==> src/rtl/uart_cmd_pkg.sv <==
// uart_cmd_pkg: shared state, error-code and SOF encodings for the UART command frame receiver
package uart_cmd_pkg;
    typedef enum logic [2:0] {IDLE, ADDR, LEN, DATA, CHK, COMMIT} state_t;
    typedef enum logic [2:0] {
        ERR_NONE    = 3'd0,
        ERR_BAD_LEN = 3'd1,
        ERR_BAD_CHK = 3'd2,
        ERR_TIMEOUT = 3'd3,
        ERR_OVERRUN = 3'd4
    } err_t;
    localparam logic [7:0] SOF_DEFAULT = 8'hA5;
endpackage

==> src/rtl/uart_cmd_payload_buf.sv <==
// uart_cmd_payload_buf: payload register file with one write port and asynchronous read
module uart_cmd_payload_buf #(
    parameter int DEPTH = 16,
    parameter int AW    = 4
) (
    input  logic          clk,
    input  logic          rst_n,
    input  logic          we,
    input  logic [AW-1:0] waddr,
    input  logic [7:0]    wdata,
    input  logic [AW-1:0] raddr,
    output logic [7:0]    rdata
);
    logic [7:0] mem [DEPTH];
    always_ff @(posedge clk or negedge rst_n)
        if (!rst_n) for (int i = 0; i < DEPTH; i++) mem[i] <= '0;
        else if (we) mem[waddr] <= wdata;
    assign rdata = mem[raddr];
endmodule

==> src/rtl/uart_cmd_rx_ctrl.sv <==
// uart_cmd_rx_ctrl: parses SOF/ADDR/LEN/payload[/CHK] frames and commits them as register writes; CHK byte built only with UART_CMD_CHKSUM_EN
module uart_cmd_rx_ctrl
    import uart_cmd_pkg::*;
#(
    parameter int         MAX_LEN  = 16,
    parameter logic [7:0] SOF_BYTE = SOF_DEFAULT
) (
    input  logic       clk,
    input  logic       rst_n,
    input  logic       rx_data_ready,
    input  logic [7:0] rx_data,
    input  logic       rx_endofpacket,
    output logic       wr_valid,
    input  logic       wr_ready,
    output logic [7:0] wr_addr,
    output logic [7:0] wr_data,
    output logic       frame_done,
    output logic       frame_err,
    output logic [2:0] err_code
);
    localparam int         AW    = MAX_LEN > 1 ? $clog2(MAX_LEN) : 1;
    localparam logic [7:0] MAX_B = 8'(MAX_LEN);
    state_t        state;
    logic [7:0]    base, len, idx, nxt, rdata;
    logic          ovr_pend, hs, last, we;
    logic [AW-1:0] rd_idx;
`ifdef UART_CMD_CHKSUM_EN
    logic [7:0]    chk;
`endif
    assign nxt    = idx + 8'd1;
    assign last   = nxt == len;
    assign hs     = wr_valid && wr_ready;
    assign we     = rx_data_ready && state == DATA;
    assign rd_idx = state == COMMIT ? nxt[AW-1:0] : '0;
    uart_cmd_payload_buf #(.DEPTH(MAX_LEN), .AW(AW)) u_buf (
        .clk   (clk),
        .rst_n (rst_n),
        .we    (we),
        .waddr (idx[AW-1:0]),
        .wdata (rx_data),
        .raddr (rd_idx),
        .rdata (rdata)
    );
    always_ff @(posedge clk or negedge rst_n) begin
        if (!rst_n) begin
            state      <= IDLE;
            base       <= '0;
            len        <= '0;
            idx        <= '0;
            ovr_pend   <= 1'b0;
            wr_valid   <= 1'b0;
            wr_addr    <= '0;
            wr_data    <= '0;
            frame_done <= 1'b0;
            frame_err  <= 1'b0;
            err_code   <= '0;
`ifdef UART_CMD_CHKSUM_EN
            chk        <= '0;
`endif
        end else begin
            frame_done <= 1'b0;
            frame_err  <= ovr_pend;
            ovr_pend   <= 1'b0;
            if (ovr_pend) err_code <= ERR_OVERRUN;
            if (state == COMMIT) begin
                if (hs) begin
                    idx     <= nxt;
                    wr_addr <= wr_addr + 8'd1;
                    wr_data <= rdata;
                    if (last) begin
                        state      <= IDLE;
                        wr_valid   <= 1'b0;
                        frame_done <= 1'b1;
                    end
                end
                if (rx_data_ready) begin
                    if (hs && last) ovr_pend <= 1'b1;
                    else begin
                        frame_err <= 1'b1;
                        err_code  <= ERR_OVERRUN;
                    end
                end
            end else if (rx_data_ready) begin
                case (state)
                    IDLE: if (rx_data == SOF_BYTE) state <= ADDR;
                    ADDR: begin
                        base  <= rx_data;
                        state <= LEN;
`ifdef UART_CMD_CHKSUM_EN
                        chk   <= rx_data;
`endif
                    end
                    LEN: if (rx_data == 8'd0 || rx_data > MAX_B) begin
                        frame_err <= 1'b1;
                        err_code  <= ERR_BAD_LEN;
                        state     <= IDLE;
                    end else begin
                        len   <= rx_data;
                        idx   <= '0;
                        state <= DATA;
`ifdef UART_CMD_CHKSUM_EN
                        chk   <= chk ^ rx_data;
`endif
                    end
                    DATA: begin
                        idx <= nxt;
`ifdef UART_CMD_CHKSUM_EN
                        chk <= chk ^ rx_data;
                        if (last) state <= CHK;
`else
                        if (last) begin
                            state    <= COMMIT;
                            idx      <= '0;
                            wr_valid <= 1'b1;
                            wr_addr  <= base;
                            wr_data  <= idx == 8'd0 ? rx_data : rdata;
                        end
`endif
                    end
`ifdef UART_CMD_CHKSUM_EN
                    CHK: if (rx_data == chk) begin
                        state    <= COMMIT;
                        idx      <= '0;
                        wr_valid <= 1'b1;
                        wr_addr  <= base;
                        wr_data  <= rdata;
                    end else begin
                        frame_err <= 1'b1;
                        err_code  <= ERR_BAD_CHK;
                        state     <= IDLE;
                    end
`endif
                    default: ;
                endcase
            end else if (rx_endofpacket && state != IDLE) begin
                frame_err <= 1'b1;
                err_code  <= ERR_TIMEOUT;
                state     <= IDLE;
            end
        end
    end
endmodule
==> config.mk <==
export PLATFORM = asap7
export DESIGN_NAME = uart_cmd_rx_ctrl
export DESIGN_NICKNAME = d
export VERILOG_FILES = /design/src/rtl/uart_cmd_pkg.sv /design/src/rtl/uart_cmd_payload_buf.sv /design/src/rtl/uart_cmd_rx_ctrl.sv
export SDC_FILE = /design/constraint.sdc
export NUM_CORES = 1
export LEC_CHECK = 0
export BUFFER_PORTS_ARGS = -buffer_cell BUFx2_ASAP7_75t_R
export CAP_MARGIN = 20
export CORE_ASPECT_RATIO = 1.4
export CORE_MARGIN = 1.5
export CORE_UTILIZATION = 52
export CORNER = TC
export DETAILED_ROUTE_END_ITERATION = 8
export PLACE_DENSITY_LB_ADDON = 0.15
export SLEW_MARGIN = 30
export SYNTH_ARGS = -nofsm -noshare
export SYNTH_HDL_FRONTEND = slang
export SYNTH_SLANG_ARGS = --single-unit
==> constraint.sdc <==
# times in ps, capacitances in fF
create_clock -name clk -period 430 [get_ports clk]
set_input_delay 64.5 -clock clk [delete_from_list [all_inputs] [get_ports clk]]
set_output_delay 64.5 -clock clk [all_outputs]
set_load 0.5 [all_outputs]
==> results of run 1 <==
[layer usage]
metal	GRT usage [%]	wire length, µm	vias up
M7	0	0	-
M6	0	0	0
M5	2.61	72	2
M4	1.82	293	44
M3	22.5	1790	632
M2	23.3	1190	5882
M1	-	-	3684
[logic make-up (layout without fill, tap and decap cells)]
family                    Yosys count  count (layout)  share of synthesized area [%]
AOI/OAI and AO/OA                 314             314                           23.3
xor gates and xnor gates           14              14                           1.56
buffers and inverters             131             148                           6.20
DFF                               178             178                           46.2
other                               1             178                         0.0299
and+or+nand+nor                   362             362                           22.8
[critical path: cells and delay by family (launching register included)]
kind | cells | cell delay, ps
compound gates | 1 | 41
xor+xnor | 1 | 33
flops | 1 | 91
simple gates | 5 | 220
[worst max-delay path by stage]
| stage | startpoint | endpoint | slack, ps | cells after the start |
|---|---|---|---|---|
| 6_report | idx[0] | wr_addr[0] | 22 | 7 |
| 5_1_grt | idx[0] | wr_addr[0] | 8 | 7 |
| 4_1_cts | idx[0] | wr_addr[0] | 24 | 7 |
| 3_5_place_dp | idx[0] | wr_addr[0] | 28 | 7 |
| 3_3_place_gp | idx[0] | wr_addr[0] | 32 | 7 |
| 2_1_floorplan | idx[0] | wr_data[1] | 74 | 9 |
[cell type report]
cell class	count	area, µm²
clock buffers	24	4.42
clock inverters	8	1.22
fillers	1479	115
inverters	39	1.76
multi-input cells	690	69.6
flip-flops and latches	178	67.5
well taps	146	4.26
tie cells	178	7.79
repair buffers	77	7.01
[flip-flops by register name, indices dropped and copies added (netlist names)]
signal      cells
idx             8
wr_data         8
u_buf.mem     128
base            8
wr_valid        1
frame_err       1
ovr_pend        1
len             8
frame_done      1
wr_addr         8
state           3
err_code        3
[power groups by stage]
stage | combinational, mW | clock, mW | sequential [mW]
after floorplan | 0.915 | 0 | 0.803
after global placement | 1.04 | 0 | 0.841
after detailed placement | 1.05 | 0 | 0.840
after CTS | 1.05 | 0.412 | 0.830
after global routing | 1.10 | 0.427 | 0.840
final | 1.06 | 0.409 | 0.831
[placed cells by master, fill, tap and decap left out, types with 3 or more instances in the layout]
| master | count |
|---|---|
| DFFASRHQNx1 | 178 |
| TIEHIx1 | 178 |
| AO21x1 | 116 |
| NAND2x1 | 95 |
| OA21x2 | 89 |
| NOR2x1 | 85 |
| AND2x2 | 59 |
| OR3x1 | 39 |
| BUFx2 | 37 |
| BUFx3 | 37 |
| INVx1 | 35 |
| AND3x1 | 23 |
| BUFx10 | 18 |
| AND4x1 | 17 |
| AO221x1 | 17 |
| AO22x1 | 13 |
| OR4x1 | 12 |
| OA211x2 | 12 |
| OAI21x1 | 12 |
| OA33x2 | 12 |
| OR2x2 | 11 |
| AND5x1 | 11 |
| AOI21x1 | 10 |
| AO32x1 | 10 |
| XOR2x2 | 7 |
| AOI22x1 | 6 |
| XNOR2x2 | 5 |
| AO222x2 | 5 |
| INVx2 | 4 |
| OA22x2 | 4 |
| BUFx8 | 4 |
| NAND3x1 | 3 |
| INVx5 | 3 |
[stage by stage]
step / std cells / util (%) / total power [mW] / setup WS, ps / instance area, µm²
finish: 1340 / 58.6 / 2.30 / 21.8 / 164
global route: 1340 / 58.6 / 2.37 / 7.58 / 164
detailed placement: 1304 / 56.3 / 1.89 / 28.5 / 157
CTS: 1337 / 58.3 / 2.29 / 24.4 / 163
global placement: 1304 / 56.3 / 1.88 / 32.1 / 157
floorplan: 1177 / - / 1.72 / 73.7 / 154
==> flow_results.org, run 1 <==
** Run
- Across the run, the number of max-cap violations was 0.

** Timing
- Transition at the pin with the smallest max-transition slack :: around 160 ps
- Hold Vio Cnt, Final :: 0
- The tightest hold path in the finished design has a slack of 5.26 ps.
- Setup repair after global routing left no endpoint under its margin.
- Fmax :: 2450 MHz
- Measured against its own limit, the worst slew margin works out to approximately half.
- Setup violations remaining at the end of the flow were counted as 0.
- For the final database, setup skew stands at around 6.4 ps.
- Slew Viols, Final :: 0
- Time the final worst path needs with I/O delays and setup :: between 400 and 500 ps
- Final worst path period share :: roughly 95%
- Setup Total Neg Slack :: 0 ps

** Detailed routing
- Wire length reported by the detailed router :: between 3000 and 4000 µm
- Detailed routing inserted a total of 10,244 vias.
- After detailed routing, the number of vias per cell comes to 7.64.
- Initial DRT Pass Iterations :: 4
- After detailed routing, the number of remaining DRC violations is 0.
- In this run the remaining antenna-violating nets after routing total 0.
- Violation count after the first detailed-route iteration :: 293
- After detailed routing, the average wire length per cell comes to 2.50 µm.

** Die
- The die is roughly 17 µm wide.
- Floorplan die height :: approximately 23 µm
- The total area inside the core boundary comes to 279 µm².
- Die ar. :: a little under 400 µm²
- Effective utilization at floorplan :: a little over half
- The floorplan has 73 rows.
- For this design the top-level I/O count stands at 35.

** Clock network
- Clock-pin slew was measured on the worst setup and hold paths at roughly 18 ps.
- In this run, post-CTS repair resized a total of 0 instances.
- No sink is reached through more buffers than the 2 on the longest clock path.
- TritonCTS built the clock tree.
- CTS buffer count :: 17
- The number of setup buffers added after CTS is 0.
- Worst skew pair latency :: 88 ps
- The tree is rooted in a BUFx4.
- Buffers inserted to repair hold after CTS numbered 1.
- CTS built an H-tree with a depth of 4.
- For this design, the sink count on the clock tree is 178.

** Place
- In this run the tool buffered the top-level ports with 34 buffer cells.
- Final weighted congestion in routability-driven placement :: 0.597
- The HPWL after detailed placement is roughly 2300 µm.

** Worst setup path
- Cell with the largest stage delay on the worst path :: DFFASRHQNx1
- Type of destination of the critical path :: flip-flop
- The critical path goes through OR5x1, OR3x1, XNOR2x1, NOR3x2, NAND3x2, NAND2x2, OA211x2.
- Critical path startpoint category :: flip-flop
- Register-to-register path setup slack :: approximately 22 ps
- The worst register-to-register path has a depth of 7.
- Data required time at the worst endpoint :: ~500 ps
- The startpoint identified for the worst register-to-register timing path is idx[0].
- Worst Setup Path Type :: flip-flop to flip-flop
- Crit path max fanout :: 19
- On the worst path, the slowest cell contributes a delay of 91 ps.
- Data arrives at the worst endpoint at between 400 and 500 ps.
- The endpoint identified for the worst register-to-register timing path is wr_addr[0].

** Global route
- Vias in the first global route :: 8,989
- Pin count of the biggest net entering global routing :: between 90 and 100
- Global Route Usage Sum :: between 10% and 20%
- Overflow after GRT :: 0
- Global-route wire length before repair :: about 5200 µm

** Yosys
- Main area contributors after synthesis :: DFFASRHQNx1 46%, AO21x1 6.9%, OA21x2 6.2%
- Dominant cell by count in the synthesized netlist :: DFFASRHQNx1
- Synth Flop Type :: DFFASRHQNx1
- Mapped Avg Cell Area :: 0.146 µm²
- In the synthesized netlist the async set-or-reset flop fraction comes to between 90% and 100%.
- Synthesized cell area :: 146 µm²
- Ranked by instance count, the synthesized netlist is headed by 178 x DFFASRHQNx1, 116 x AO21x1, 95 x NAND2x1.
- DFFASRHQNx1 takes more of the synthesized area than any other cell.
- Number of register bits inferred by synthesis :: roughly 180
- Synthesis produced roughly 1,000 cells.
- For this run, the number of Yosys warnings is 1.
- In this run the biggest area consumer among cell types represents a little under half of the synthesized area.
- Post-synth cell types :: between 40 and 50
- Of the synthesized area, sequential elements account for about 46%.

** Power and ir drop
- Dividing total power by cell area gives a power density of about 14,000 nW/µm².
- Sequential fraction of design power :: between 30% and 40%
- Switching power of the nets :: 0.858 mW
- Maximum vdd drop :: ~4.9 mV
- Fraction of power spent switching nets :: between 30 and 40%
- Leakage Power :: between 100 and 150 nW
- Combinational cell fraction of total power :: a little under half
- Per report_power, the clock group accounts for ~18% of the total.
- Internal power comes to 1.44 mW.

** Finish
- The final layout contains roughly 1,200 nets.
- Fraction of final layout cells sized beyond drive strength 1 :: a little over a quarter
- Final antenna diode count :: 0
- The area growth from synthesis to layout is 11.9%.

** Min path
- In this run the worst hold path is classified as input pin to asynchronous set/reset pin.

** Status
- The flow ran to the end, and the final reports show no timing, DRC or antenna violations.
Power figures use the tool's default switching activity.
==> run 2, diff against run 1 <==
--- a/config.mk
+++ b/config.mk
@@ -5,6 +5,7 @@
 export SDC_FILE = /design/constraint.sdc
 export NUM_CORES = 1
 export LEC_CHECK = 0
+export ABC_AREA = 1
 export BUFFER_PORTS_ARGS = -buffer_cell BUFx2_ASAP7_75t_R
 export CAP_MARGIN = 20
 export CORE_ASPECT_RATIO = 1.4
==> run 2 against run 1 <==
  * Clock power decreased by 4.9%
  * Hold slack better by 11 ps
  * Maximum frequency decreased by 2.1%
  * Area after synthesis is 8.1% higher
  * Worst setup slack got worse by 8.8 ps
  * Critical path depth rose by 4
==> flow_results.org, run 2 <==
** Detailed routing
- M4 routed WL :: 298 µm (+1.7%)
- The via total after detailed routing was 10,752 (+5.0%).
- The number of DRC violations after detailed routing came to 0 (unchanged).
- Post-DR wirelength/cell :: 2.26 µm (-9.5%)
- The first-pass detailed-route iteration total is 4 (unchanged).
- The wire length on M2 came to 1270 µm (+6.7%).
- The detailed-route vias per instance was 7.03 (-8.0%).
- Wire length reported by the detailed router :: 3460 µm (+3.3%)
- Routed wire length on M3 :: 1830 µm (+2.2%)
- The remaining number of nets flagged by the antenna check after routing is 0 (unchanged).
- The number of design-rule violations left by the first detailed-router iteration was 159 (-46%).

** Global route
- The via count of the first global-routing pass was 9,643 (+7.3%).
- Global-route wire length before repair :: 5430 µm (+5.1%)
- The largest net degree at the start of global routing was 72 (-22%).
- Global Route Usage Sum :: 10.2% (-0.20 points)
- The total congestion overflow after global routing is 0 (unchanged).

** Die
- The area inside the core boundary came to 297 µm² (+6.7%).
- The boundary pin count was 35 (unchanged).
- Floorplan die height :: 23.6 µm (+3.5%)
- The floorplan die area came to 419 µm² (+6.8%).
- Standard-cell rows :: 75 (+2.7%)
- Effective utilization at floorplan :: 53.1% (+0.71 points)
- X dimension of the die :: 17.7 µm (+3.3%)

** Yosys
- Main area contributors after synthesis :: DFFASRHQNx1 43%, NAND2x1 10%, NOR2x1 7.0%
- Synth area leader :: DFFASRHQNx1
- The flip-flop and latch count after synthesis was 178 (unchanged).
- The count of mapped cells out of synthesis was 1,156 (+16%).
- Yosys instantiated no cell more often than NAND2x1.
- The sequential element share of the synthesized area is 42.7% (-3.5 points).
- Most instantiated cells after synthesis :: 182 x NAND2x1, 178 x DFFASRHQNx1, 126 x NOR2x1
- Synthesized cell area :: 158 µm² (+8.1%)
- Fraction of post-synthesis cell area in the top cell type by area :: 42.7% (-3.5 points)
- The yosys synthesis warning count came to 1 (unchanged).
- Async SR Flop Fraction :: 100% (unchanged)
- Mapped Avg Cell Area :: 0.137 µm² (-6.5%)
- The number of distinct library cells after synthesis was 36 (-14%).
- The most used flip-flop cell after synthesis is DFFASRHQNx1.

** Place
- The placed instance count was 1,496 (+15%).
- The total cell area at the placement stage was 172 µm² (+9.5%).
- The pre-CTS setup slack is 20.6 ps (-7.91 ps).
- The placed wire-length estimate is 2470 µm (+8.4%).
- The count of input and output buffers is 34 (unchanged).
- The weighted congestion reported at the end of routability-driven placement is 0.560 (-6.3%).

** Min path
- HP Class :: input pin to flip-flop

** Power and ir drop
- Fraction of power spent switching nets :: 42.0% (+4.6 points)
- The leakage power summed over all cells came to 138 nW (+19%).
- The total chip power is 1.77 mW (-23%).
- Fraction of power consumed by the clock network :: 22.0% (+4.2 points)
- The areal power density over the cells is 10,000 nW/µm² (-29%).
- Switching power of the nets :: 0.742 mW (-14%)
- The largest vdd supply drop is 3.51 mV (-28%).
- Sequential fraction of design power :: 32.0% (-4.2 points)
- Combinational cell fraction of total power :: 46.0% (about the same)
- Cell internal pwr :: 1.03 mW (-29%)

** Worst setup path
- Max incr delay on CP :: 81 ps (-10 ps)
- Worst Setup Path Type :: flip-flop to flip-flop
- Data required time at the worst endpoint :: 509 ps (+11 ps)
- The worst setup path is launched from a flip-flop.
- The cell family contributing the most delay on the critical path is simple AND/OR/NAND/NOR gates.
- The critical path goes through NOR2x2, BUFx3, XOR2x2, XOR2x1, NOR2x1, NAND3x1, NOR3x1, AO21x1, BUFx6f, NAND2x1, NAND2x1.
- In this design, the critical path's most frequently occurring cell is NAND2x1.
- The setup slack on the worst flop-to-flop path is 13 ps (-9 ps).
- Crit path max fanout :: 16 (-3)
- The number of buffer and inverter instances along the worst setup path was 2 (+2).
- STA classifies the critical path endpoint as a flip-flop.
- Worst EP arrival :: 496 ps (+20 ps)
- Cell with the largest stage delay on the worst path :: DFFASRHQNx1

** Finish
- Leading cell type in the layout, fill and taps excluded :: NAND2x1
- The number of nets in the layout was 1,380 (+16%).
- Leaving out fill and tap cells, the most frequent cells in the layout are 182 x NAND2x1, 178 x DFFASRHQNx1, 178 x TIEHIx1.
- The flip-flop count of the largest register after layout is 128 (unchanged).
- The final antenna diode count came to 0 (unchanged).
- Util after Layout :: 59.4% (+0.79 points)
- Relative area change from synthesis to final layout :: 11.9% (about the same)
- The final non-filler cell total came to 1,529 (+14%).
- Final-layout fill cell count :: 1,673 (+13%)
- Fraction of final layout cells sized beyond drive strength 1 :: 19.6% (-7.6 points)
- Ranked by flip-flop count, first place goes to u_buf.mem.
- The post-route cell area was 177 µm² (+8.1%).

** Timing
- Setup repair after global routing left no endpoint under its margin.
- The setup clock skew after layout came to 5.72 ps (-0.638 ps).
- The final count of negative-setup-slack endpoints was 0 (unchanged).
- Fmax :: 2400 MHz (-2.1%)
- Hold Vio Cnt, Final :: 0 (unchanged)
- Setup Total Neg Slack :: 0 ps (unchanged)
- Relative slew margins :: 42.4% (-8.5 points)
- Worst hold margin :: 16.4 ps (+11.2 ps)
- Time the final worst path needs with I/O delays and setup :: 417 ps (+8.78 ps)
- The ratio of final minimum period to clock period is 97.0% (+2.0 points).
- Worst Setup Slack, final :: 13.0 ps (-8.78 ps)
- The pin slew with the least headroom to its limit is 184 ps (+27.1 ps).
- Slew Viols, Final :: 0 (unchanged)

** Clock network
- CTS tree :: built
- Longest Clk Path Bufs :: 2 (unchanged)
- Clock tree synthesis selected as its root buffer the cell BUFx4.
- Worst skew pair latency :: 88 ps (about the same)
- The deepest level of the CTS H-tree is 4 (unchanged).
- CTS buffer count :: 17 (unchanged)
- The number of sinks on the clock net came to 178 (unchanged).
- The clock transition at the registers of the reported paths came to 17 ps (about the same).

** Run
- The number of maximum-capacitance violations came to 0 (unchanged).

** Status
- Status :: finished clean
## run 2: cell types whose count changed in the layout (fill, tap and decap cells not counted), sizes merged, moves of 11 or more
cell   previous run  this run
NOR2             85       131
OR3              39         5
OAI21            12        81
INV              45       128
NAND2            97       208
AO221            17         0
OA211            12         0
AND2             59        20
AND4             17         3
AO22             15         4
OA33             12         0
AOI21            10        53
## run 2: power groups by stage
stage | clock network (mW) | registers [mW] | logic [mW]
2_1_floorplan | 0 | 0.567 | 0.676
6_report | 0.389 | 0.567 | 0.813
4_1_cts | 0.392 | 0.567 | 0.814
5_1_grt | 0.406 | 0.571 | 0.852
3_5_place_dp | 0 | 0.577 | 0.811
3_3_place_gp | 0 | 0.577 | 0.808
## run 2: metal layers
layer | vias to the layer above | global-route usage (%) | part of all wire (%)
M7 | - | 0 | 0
M6 | 0 | 0 | 0
M5 | 0 | 2.31 | 1.7
M4 | 29 | 1.56 | 8.6
M3 | 569 | 21.7 | 53
M2 | 6178 | 23.8 | 37
M1 | 3976 | - | -
## run 2: cell type report
type                    instances  area, µm²  share of cell area, %
clock buffers                  23       4.17                   2.36
clock inverters                 8      0.627                  0.355
inverters                     120       5.35                   3.03
multi-input cells             784       79.3                   44.9
flip-flops and latches        178       67.5                   38.2
well taps                     150       4.37                   2.47
tie cells                     178       7.79                   4.40
repair buffers                 88       7.68                   4.35
## run 2: cells by family (layout without fill, tap and decap cells)
logic type / after synthesis / count (layout) / share of synthesized area [%]
xor gates and xnor gates: 12 / 12 / 1.24
buffers and inverters: 193 / 239 / 7.09
other: 1 / 178 / 0.0277
and+or+nand+nor: 428 / 428 / 25.9
DFF: 178 / 178 / 42.7
AOI/OAI and AO/OA: 344 / 344 / 23.1
## run 2: final timing paths
kind	startpoint	endpoint	cells past startpoint
max	idx[0]	wr_data[1]	11
min	rx_data_ready	ovr_pend	2
max reg2reg	idx[0]	wr_data[1]	11
min reg2reg	u_buf.mem[1]	u_buf.mem[1]	2
max in group asynchronous	rst_n	u_buf.mem[102]	4
min in group asynchronous	rst_n	idx[7]	3
## run 2: what timing repair did
action,in CTS,in global routing
setup buffers,0,0
hold buffers,1,1
gates resized for setup,0,0
hold endpoints to repair,14,1
==> run 3, diff against run 2 <==
--- a/config.mk
+++ b/config.mk
@@ -14,6 +14,7 @@
 export CORNER = TC
 export DETAILED_ROUTE_END_ITERATION = 8
 export PLACE_DENSITY_LB_ADDON = 0.15
+export REMOVE_ABC_BUFFERS = 1
 export SLEW_MARGIN = 30
 export SYNTH_ARGS = -nofsm -noshare
 export SYNTH_HDL_FRONTEND = slang
==> run 3 against run 2 <==
  * Register-to-register slack improved by 3 ps
  * Hold slack lost 3.1 ps
  * Critical path depth increased by 1
  * First-iteration DRC count up 17%
  * Critical endpoint is now wr_data[3]
  * Non-clock buffer count up 4
  * Largest cell class unchanged
==> flow_results.org, run 3 (synthesized netlist as in run 2, its figures left out) <==
** Finish
- Compared with the post-synthesis result, the final layout area differs by 12.8%.
- Final antenna diode count :: 0 (unchanged)
- Final net count :: 1,384 (+0.29%)
- Number of cells in the finished layout apart from fillers :: 1,533 (+0.26%)
- The flip-flop count of the largest register after layout is 128 (unchanged).
- The final core utilization came to 59.9% (+0.49 points).
- Most flop-heavy register :: u_buf.mem
- Area of combinational cells with multiple inputs :: 79.3 µm² (unchanged)
- The total area of sequential cells was 67.5 µm² (unchanged).
- Leading cell type in the layout, fill and taps excluded :: NAND2x1
- Fraction of final layout cells sized beyond drive strength 1 :: 19.8% (+0.23 points)
- The post-route cell area was 178 µm² (+0.82%).
- In the layout the commonest cells are 182 x NAND2x1, 178 x DFFASRHQNx1, 178 x TIEHIx1.
- Final-layout fill cell count :: 1,668 (-0.30%)

** Global route
- The M4 usage in global routing came to 2.07% (+0.51 points).
- Global-route wire length before repair :: 5400 µm (-0.53%)
- The largest net degree at the start of global routing is 82 (+14%).
- After global routing, the most crowded layer is M2.
- The aggregate global-route resource usage was 10.2% (+0.022 points).
- The M3 routing resource usage after global routing is 22.0% (+0.31 points).
- GR Util M2 :: 22.7% (-1.1 points)
- Vias in the first global route :: 9,688 (+0.47%)
- The total congestion overflow after global routing came to 0 (unchanged).

** Detailed routing
- The routed wire length is 3500 µm (+1.1%).
- The detailed-route vias per instance came to 7.07 (+0.53%).
- The remaining number of nets flagged by the antenna check after routing came to 0 (unchanged).
- The number of DRC violations after detailed routing is 0 (unchanged).
- The routed length per placed instance is 2.28 µm (+0.81%).
- The number of design-rule violations left by the first detailed-router iteration came to 186 (+17%).
- Total vias in the final route :: 10,837 (+0.79%)
- Initial DRT Pass Iterations :: 3 (-1)

** Power and ir drop
- Fraction of power spent switching nets :: 41.7% (-0.30 points)
- Leakage Power :: 141 nW (+1.7%)
- The portion of total power attributed to sequential cells is 31.7% (-0.3 points).
- Maximum vdd drop :: 4.43 mV (+26%)
- Switching power of the nets :: 0.744 mW (+0.20%)
- The combinational power share came to 45.7% (-0.3 points).
- The areal power density over the cells is 10,000 nW/µm² (+0.11%).
- The internal power component is 1.04 mW (+1.5%).
- Fraction of power consumed by the clock network :: 22.6% (+0.6 points)

** Place
- The pre-CTS setup slack was 26.8 ps (+6.21 ps).
- The total cell area at the placement stage was 172 µm² (+0.15%).
- Final weighted congestion in routability-driven placement :: 0.589 (+5.2%)
- The count of input and output buffers is 34 (unchanged).
- Placed Cells incl. Taps :: 1,497 (+0.067%)
- The placed wire-length estimate was 2500 µm (+1.3%).

** Timing
- Transition at the pin with the smallest max-transition slack :: 162 ps (-22.9 ps)
- Fmax :: 2410 MHz (+0.64%)
- # setup viols final :: 0 (unchanged)
- The number of failing hold endpoints at the final stage came to 0 (unchanged).
- Max Clock Skew :: 10.2 ps (+4.45 ps)
- The final worst slack is 15.6 ps (+2.67 ps).
- Setup repair after global routing left no endpoint under its margin.
- Time the final worst path needs with I/O delays and setup :: 414 ps (-2.67 ps)
- The ratio of final minimum period to clock period came to 96.4% (-0.62 points).
- Relative slew margins :: 49.5% (+7.1 points)
- The final count of pins violating max slew is 0 (unchanged).
- Setup Total Neg Slack :: 0 ps (unchanged)

** Clock network
- The tree is rooted in a BUFx4.
- Clock transition at path regs :: 19 ps (+2 ps)
- CTS tree :: built
- H-tree depth :: 4 (unchanged)
- Worst skew pair latency :: 92 ps (+4 ps)
- The total of cells resized after clock tree synthesis came to 0 (unchanged).
- The number of sinks on the clock net was 178 (unchanged).
- CTS buffer count :: 17 (unchanged)
- Longest Clk Path Bufs :: 2 (unchanged)

** Worst setup path
- The maximum fanout along the worst path came to 16 (unchanged).
- Data required time at the worst endpoint :: 498 ps (-11 ps)
- The delay of the slowest cell on the worst path came to 76 ps (-5 ps).
- Cell mode on critical path :: NAND2x1
- Worst Setup Path Type :: flip-flop to flip-flop
- Cell with the largest stage delay on the worst path :: DFFASRHQNx1
- Chain of cells forming the critical path :: NOR2x2, NAND2x2, NOR3x2, NAND2x2, INVx1, OAI21x1, NAND2x1, NOR3x1, AO21x1, BUFx6f, NAND2x1, NAND2x1
- The arrival time at the worst endpoint is 482 ps (-14 ps).
- The cell depth of the worst flop-to-flop path was 12 (+1).
- STA classifies the critical path startpoint as a flip-flop.
- STA classifies the critical path endpoint as a flip-flop.

** Status
- The flow ran to the end, and the final reports show no timing, DRC or antenna violations.

** Die
- The starting utilization of the core area was 53.1% (unchanged).
- The floorplan die area was 419 µm² (unchanged).
- Count of pins on the block boundary :: 35 (unchanged)
- Floorplan die height :: 23.6 µm (unchanged)
- X dimension of the die :: 17.7 µm (unchanged)
- The area inside the core boundary was 297 µm² (unchanged).
- The number of standard-cell rows in the floorplan is 75 (unchanged).

** Run
- The number of maximum-capacitance violations came to 0 (unchanged).

** Min path
- HP Class :: input pin to asynchronous set/reset pin
## run 3: changes by cell type in the layout (fill, tap and decap cells not counted), moves of 2 or more
cell | previous run | this run
BUFx6f | 6 | 11
INVx4 | 1 | 4
INVx3 | 6 | 3
BUFx3 | 45 | 42
BUFx2 | 38 | 36
BUFx24 | 0 | 2
## run 3: layout make-up
type / count / share of cell area, %
tap: 150 / 2.45
clock buffer: 21 / 2.33
inverter: 120 / 3.00
tie: 178 / 4.37
clock inverter: 10 / 0.499
sequential: 178 / 37.9
timing repair buffer: 92 / 4.99
multi-input combinational: 784 / 44.5
## run 3: layer usage
| layer | wire [µm] | vias up |
|---|---|---|
| M7 | 0 | - |
| M4 | 318 | 67 |
| M5 | 88 | 0 |
| M2 | 1220 | 6165 |
| M1 | - | 3982 |
| M6 | 0 | 0 |
| M3 | 1870 | 623 |
## run 3: power groups by stage
stage                     Combinational (mW)  Sequential, mW  Clock (mW)
after detailed placement               0.810           0.576           0
after CTS                              0.812           0.567       0.408
after global placement                 0.805           0.577           0
after floorplan                        0.619           0.591           0
final                                  0.816           0.566       0.403
after global routing                   0.855           0.570       0.422
## run 3: path summary, 6_finish.rpt
check / from / to / slack [ps]
setup / recovery: idx[2] / wr_data[3] / 16
hold / removal: rst_n / len[5] / 13
setup reg to reg: idx[2] / wr_data[3] / 16
hold reg to reg: u_buf.mem[1] / u_buf.mem[1] / 69
max in group asynchronous: rst_n / u_buf.mem[84] / 248
min in group clk: rx_data_ready / ovr_pend / 14
## run 3: stage by stage
stage | power, mW | hold WS [ps]
after floorplan | 1.21 | 43.3
after global placement | 1.38 | 68.5
after detailed placement | 1.39 | 69.2
after CTS | 1.79 | 8.86
after global routing | 1.85 | 6.45
final | 1.78 | 13.3
## run 3: worst max-delay path, delay by kind of cell (launching register included)
family	cells	cell delay, ps
and+or+nand+nor	8	202
DFF	1	76
buffers and inverters	2	44
AOI/OAI and AO/OA	2	43
## run 3: what timing repair did
action	CTS	global route
setup buffers	0	0
hold buffers	1	2
hold endpoints to repair	10	1
